==> src/rtl/beat_pkg.sv <==
// Constants and FSM state type shared by the beat sequencer, the chart ROM and
// the note renderer.
package beat_pkg;

    localparam int unsigned BEAT_CLK_HZ = 100_000_000;
    // One chart step lasts 0.1 s.
    localparam int unsigned STEP_PERIOD = BEAT_CLK_HZ / 10;
    localparam int unsigned BEAT_DEPTH  = 600;
    localparam int unsigned BEAT_LANES  = 4;
    localparam int unsigned BEAT_ADDR_W = 16;

    typedef enum logic [2:0] {
        StIdle,
        StIssue,
        StRead,
        StWait,
        StDone
    } seq_state_t;

endpackage

==> src/rtl/step_timer.sv <==
// Per-step tick counter: flags the final clock of a chart step.
module step_timer #(
    parameter int unsigned TICK_DIV = 8
) (
    input  logic clk,
    input  logic rst_n,
    input  logic i_clear,
    input  logic i_enable,
    output logic o_last
);

    localparam int unsigned      CNT_W = (TICK_DIV > 1) ? $clog2(TICK_DIV) : 1;
    localparam logic [CNT_W-1:0] LAST  = CNT_W'(TICK_DIV - 1);

    logic [CNT_W-1:0] r_cnt;

    always_ff @(posedge clk or negedge rst_n) begin
        if (!rst_n) begin
            r_cnt <= '0;
        end else if (i_clear) begin
            r_cnt <= '0;
        end else if (i_enable) begin
            r_cnt <= r_cnt + CNT_W'(1);
        end
    end

    assign o_last = (r_cnt == LAST);

endmodule

==> src/rtl/beat_sequencer.sv <==
// Chart playback reader: fetches one lane mask per step from the beat ROM and
// emits a one-cycle spawn pulse for it, paced by step_timer.
module beat_sequencer
    import beat_pkg::*;
#(
    parameter int unsigned CLK_HZ   = BEAT_CLK_HZ,
    parameter int unsigned TICK_DIV = CLK_HZ / 10,
    parameter int unsigned DEPTH    = BEAT_DEPTH,
    parameter int unsigned ADDR_W   = BEAT_ADDR_W,
    parameter int unsigned LANES    = BEAT_LANES
) (
    input  logic              clk,
    input  logic              rst_n,
    input  logic              start,
    input  logic              pause,
    input  logic              abort,
    output logic [ADDR_W-1:0] rom_addr,
    input  logic [LANES-1:0]  rom_data,
    output logic [LANES-1:0]  spawn,
    output logic              spawn_valid,
    output logic [ADDR_W-1:0] step_idx,
    output logic              playing,
    output logic              done
);

    localparam logic [ADDR_W-1:0] LAST_STEP = ADDR_W'(DEPTH - 1);

    seq_state_t        r_state;
    seq_state_t        w_state_d;
    logic [ADDR_W-1:0] r_step_idx;
    logic [ADDR_W-1:0] w_step_d;
    logic [ADDR_W-1:0] r_rom_addr;
    logic [LANES-1:0]  r_spawn;
    logic              r_spawn_valid;
    logic              w_last;
    logic              w_expire;
    logic              w_timer_clear;
    logic              w_timer_en;

    assign w_expire = (r_state == StWait) && !pause && w_last;

    // Fetch cycles always count; WAIT counts only while unpaused.
    assign w_timer_en    = (r_state == StIssue) || (r_state == StRead) ||
                           ((r_state == StWait) && !pause);
    assign w_timer_clear = (w_state_d == StIdle) || (w_state_d == StIssue) ||
                           (w_state_d == StDone);

    step_timer #(
        .TICK_DIV (TICK_DIV)
    ) u_step_timer (
        .clk      (clk),
        .rst_n    (rst_n),
        .i_clear  (w_timer_clear),
        .i_enable (w_timer_en),
        .o_last   (w_last)
    );

    always_comb begin
        w_state_d = r_state;
        w_step_d  = r_step_idx;
        unique case (r_state)
            StIdle: begin
                w_step_d = '0;
                if (start) begin
                    w_state_d = StIssue;
                end
            end
            StIssue: w_state_d = StRead;
            StRead:  w_state_d = StWait;
            StWait: begin
                if (w_expire) begin
                    if (r_step_idx == LAST_STEP) begin
                        w_state_d = StDone;
                    end else begin
                        w_state_d = StIssue;
                        w_step_d  = r_step_idx + ADDR_W'(1);
                    end
                end
            end
            StDone: begin
                if (start) begin
                    w_state_d = StIssue;
                    w_step_d  = '0;
                end
            end
            default: begin
                w_state_d = StIdle;
                w_step_d  = '0;
            end
        endcase
        if (abort) begin
            w_state_d = StIdle;
            w_step_d  = '0;
        end
    end

    // rom_addr follows the next step index so the ROM sees it during ISSUE.
    always_ff @(posedge clk or negedge rst_n) begin
        if (!rst_n) begin
            r_state       <= StIdle;
            r_step_idx    <= '0;
            r_rom_addr    <= '0;
            r_spawn       <= '0;
            r_spawn_valid <= 1'b0;
        end else begin
            r_state       <= w_state_d;
            r_step_idx    <= w_step_d;
            r_rom_addr    <= w_step_d;
            r_spawn_valid <= (r_state == StRead) && !abort;
            if (abort) begin
                r_spawn <= '0;
            end else if (r_state == StRead) begin
                r_spawn <= rom_data;
            end
        end
    end

    assign rom_addr    = r_rom_addr;
    assign spawn       = r_spawn;
    assign spawn_valid = r_spawn_valid;
    assign step_idx    = r_step_idx;
    assign playing     = (r_state == StIssue) || (r_state == StRead) || (r_state == StWait);
    assign done        = (r_state == StDone);

endmodule

==> config.mk <==
export PLATFORM = asap7
export DESIGN_NAME = beat_sequencer
export DESIGN_NICKNAME = d
export VERILOG_FILES = /design/src/rtl/beat_pkg.sv /design/src/rtl/step_timer.sv /design/src/rtl/beat_sequencer.sv
export SDC_FILE = /design/constraint.sdc
export NUM_CORES = 1
export LEC_CHECK = 0
export BUFFER_PORTS_ARGS = -buffer_cell BUFx3_ASAP7_75t_R
export CAP_MARGIN = 5
export CORE_UTILIZATION = 63
export CORNER = BC
export CTS_BUF_LIST = BUFx2_ASAP7_75t_R
export DETAILED_ROUTE_END_ITERATION = 7
export GPL_ROUTABILITY_DRIVEN = 0
export PLACE_DENSITY = 0.95
export SLEW_MARGIN = 20
export SYNTH_ARGS = -nofsm -noshare
export SYNTH_HDL_FRONTEND = slang
export SYNTH_SLANG_ARGS = --single-unit
==> constraint.sdc <==
# times in ps, capacitances in fF
create_clock -name clk -period 370 [get_ports clk]
set_input_delay 111 -clock clk [delete_from_list [all_inputs] [get_ports clk]]
set_output_delay 111 -clock clk [all_outputs]
set_load 10 [all_outputs]
==> results.toml <==
[outcome]
outcome = "completed"

[synth]
synth-seq-cells = 48
netlist_top_cells_area = "DFFASRHQNx1 46%, AND3x1 5.5%, INVx1 4.3%"
ys_types = 30
yosysTopAreaCell = "DFFASRHQNx1"
netlist_area_um2 = 39.9
synth_top_area_share_pct = 45.6
avgSynthCellArea_um2 = 0.139
synthCells = 287
synth_warnings = 1
synth_seq_area_share_pct = 45.6

[clock_tree]
root_buffer = "BUFx2"
cts_tree = "done"
htree_levels = 2
clock-sinks = 48
post-cts-setup-buffers = 0
cts.path.max_buffers = 2
cts_hold_buf = 0
clock_latency_ps = 44
clkTransAtPathRegs_ps = 35
numCtsBuffers = 5
cts_resized = 0

[route]
detail-route-antenna-nets = 0
dr.pass1.iters = 2
vias_per_cell = 6.88
route.detailed.drc = 0
wl_m3_um = 366
routed_wl_um = 724
detail_route.wl_per_cell_um = 1.71
m2_length_um = 249
m4_length_um = 84
vias = 2918
drt_iter0_markers = 86

[global_route]
grt_max_degree = 49
grt_pass1_wl_um = 1200
globalRoute.totalOverflow = 0
gr-usage-all-layers_pct = 9.20
grt_pass1_vias = 2638

[pwr]
pwr-share-comb_pct = 18.1
total_power_w = 0.000251
p_seq_share_pct = 45.6
p_sw_w = 0.000103
netSwitchingFraction_pct = 41.0
p_leak_nw = 22.4
p_per_area_mw_per_mm2 = 5420
internal_power_w = 0.000148
peakVddDrop_uv = 1680
pwr-share-clk_pct = 36.3

[cells_and_area]
synthToLayoutAreaGrowth_pct = 16.1
fillerInstances = 311
fin_util_pct = 75.1
drive_gt1_share_pct = 31.4
antennaDiodeCount = 0
nets = 374
multi_input_area_um2 = 17.8
layout.cells.non_filler = 424
regArea_um2 = 18.2
final_cell_mix = "48 x BUFx3, 48 x DFFASRHQNx1, 48 x TIEHIx1"
finalInstanceArea_um2 = 46.3

[worst_setup_path]
arrival_ps = 185
endpoint_kind = "output port"
critPathRequiredTime_ps = 259
critPathMaxFanout = 6
critPathLaunchType = "flop"
critPathKind = "reg2out"

[placement]
dp_hpwl_um = 527
place_inst = 416
place_area_um2 = 45.7
place.port_buffers = 47

[floorplan]
row_count = 29
core_um2 = 61.7
io-pin-count = 48
die_w_um = 9.96
die_y_um = 9.96
start_util_pct = 64.7
die_area_um2 = 99.2

[flow_run]
max_cap_viol_count = 0

[hold_path]
min_path_type = "reg2reg"

[timing]
tightest_slew_ps = 126
clock_skew_ps = 5.74
max_freq_ghz = 3.38
report.final.slew_viol_count = 0
hold_violations = 0
tns_ps = 0
max-slew-margin-rel_pct = 60.6
finalSetupViolations = 0
period_minus_slack_ps = 296
rsz0062_at_grt = "no"
fin_crit_sh_pct = 79.9
## stage by stage
stage	hold slack [ps]	worst slack (ps)
2_1_floorplan	44.1	98.9
3_3_place_gp	45.8	65.1
3_5_place_dp	47.1	62.4
4_1_cts	47.1	76.1
5_1_grt	49.6	67.1
6_report	47.6	74.5
## routing by layer
layer	vias up	share of wire [%]	global-route usage [%]
M7	-	0	0
M4	37	12	2.59
M5	0	3.3	2.53
M3	236	51	18.7
M1	1076	-	-
M6	0	0	0
M2	1569	34	21.0
## final cells by class
class	count	area share, %
Tie cell	48	4.53
Clock inverter	3	0.503
Sequential cell	48	39.3
Inverter	39	3.68
Multi-Input combinational cell	175	38.5
Clock buffer	5	0.787
Timing Repair Buffer	48	9.06
Tap cell	58	3.65
## cell usage after synthesis
cell         number
OR3x2             1
OA211x2          12
XOR2x2            3
AND3x1           25
NOR2x1            9
AOI211x1          3
AND3x2            1
OAI21x1           7
DFFASRHQNx1      48
INVx1            39
AND4x1            5
XNOR2x2           6
BUFx12f           1
AO21x2            1
AND5x1            3
NAND3x1           1
OR4x1            10
BUFx4f            1
OA21x2           16
NAND2x1          16
AND2x2           12
OR2x2             7
NOR3x1            2
TIEHIx1           1
AO21x1            8
BUFx2            20
OR5x1             7
BUFx6f            2
OR3x1            18
AOI21x1           2
## kinds of logic (layout without fill, tap and decap cells)
family | count (synthesis) | count (layout) | share of synthesized area (%)
AOI/OAI and AO/OA | 49 | 49 | 13.6
xor gates and xnor gates | 9 | 9 | 3.62
buffers and inverters | 63 | 95 | 9.61
DFF | 48 | 48 | 45.6
other | 1 | 48 | 0.110
and+or+nand+nor | 117 | 117 | 27.5
## path summary, 6_finish.rpt
kind	from	end	slack, ps	cells after the start
min in group asynchronous	rst_n	rom_addr[2]$_DFFE_PN0P_	71	1
worst min-delay path	rom_addr[11]$_DFFE_PN0P_	rom_addr[11]$_DFFE_PN0P_	48	1
max in group asynchronous	rst_n	u_step_timer.r_cnt[13]$_DFFE_PN0P_	257	1
worst max register to register	rom_addr[0]$_DFFE_PN0P_	rom_addr[11]$_DFFE_PN0P_	83	6
worst min register to register	rom_addr[11]$_DFFE_PN0P_	rom_addr[11]$_DFFE_PN0P_	48	1
worst max-delay path	r_state[0]$_DFF_PN0_	playing	74	4
## flip-flops by register name (all words and copies together), names as in the netlist
name,count
r_state,3
rom_addr,16
spawn,4
spawn_valid,1
u_step_timer.r_cnt,24
## power by group through the flow
stage	registers (W)	logic, W	clock network (W)
2_1_floorplan	0.000118	0.0000326	0
3_3_place_gp	0.000118	0.0000447	0
3_5_place_dp	0.000118	0.0000451	0
4_1_cts	0.000114	0.0000452	0.0000903
5_1_grt	0.000115	0.0000475	0.0000963
6_report	0.000115	0.0000455	0.0000911
## worst max-delay path: stages, from the launching register on
cell	delay (ps)
DFFASRHQNx1	57
NAND2x1	22
NAND2x1	22
INVx1	15
BUFx3	24
Power figures use the tool's default switching activity.
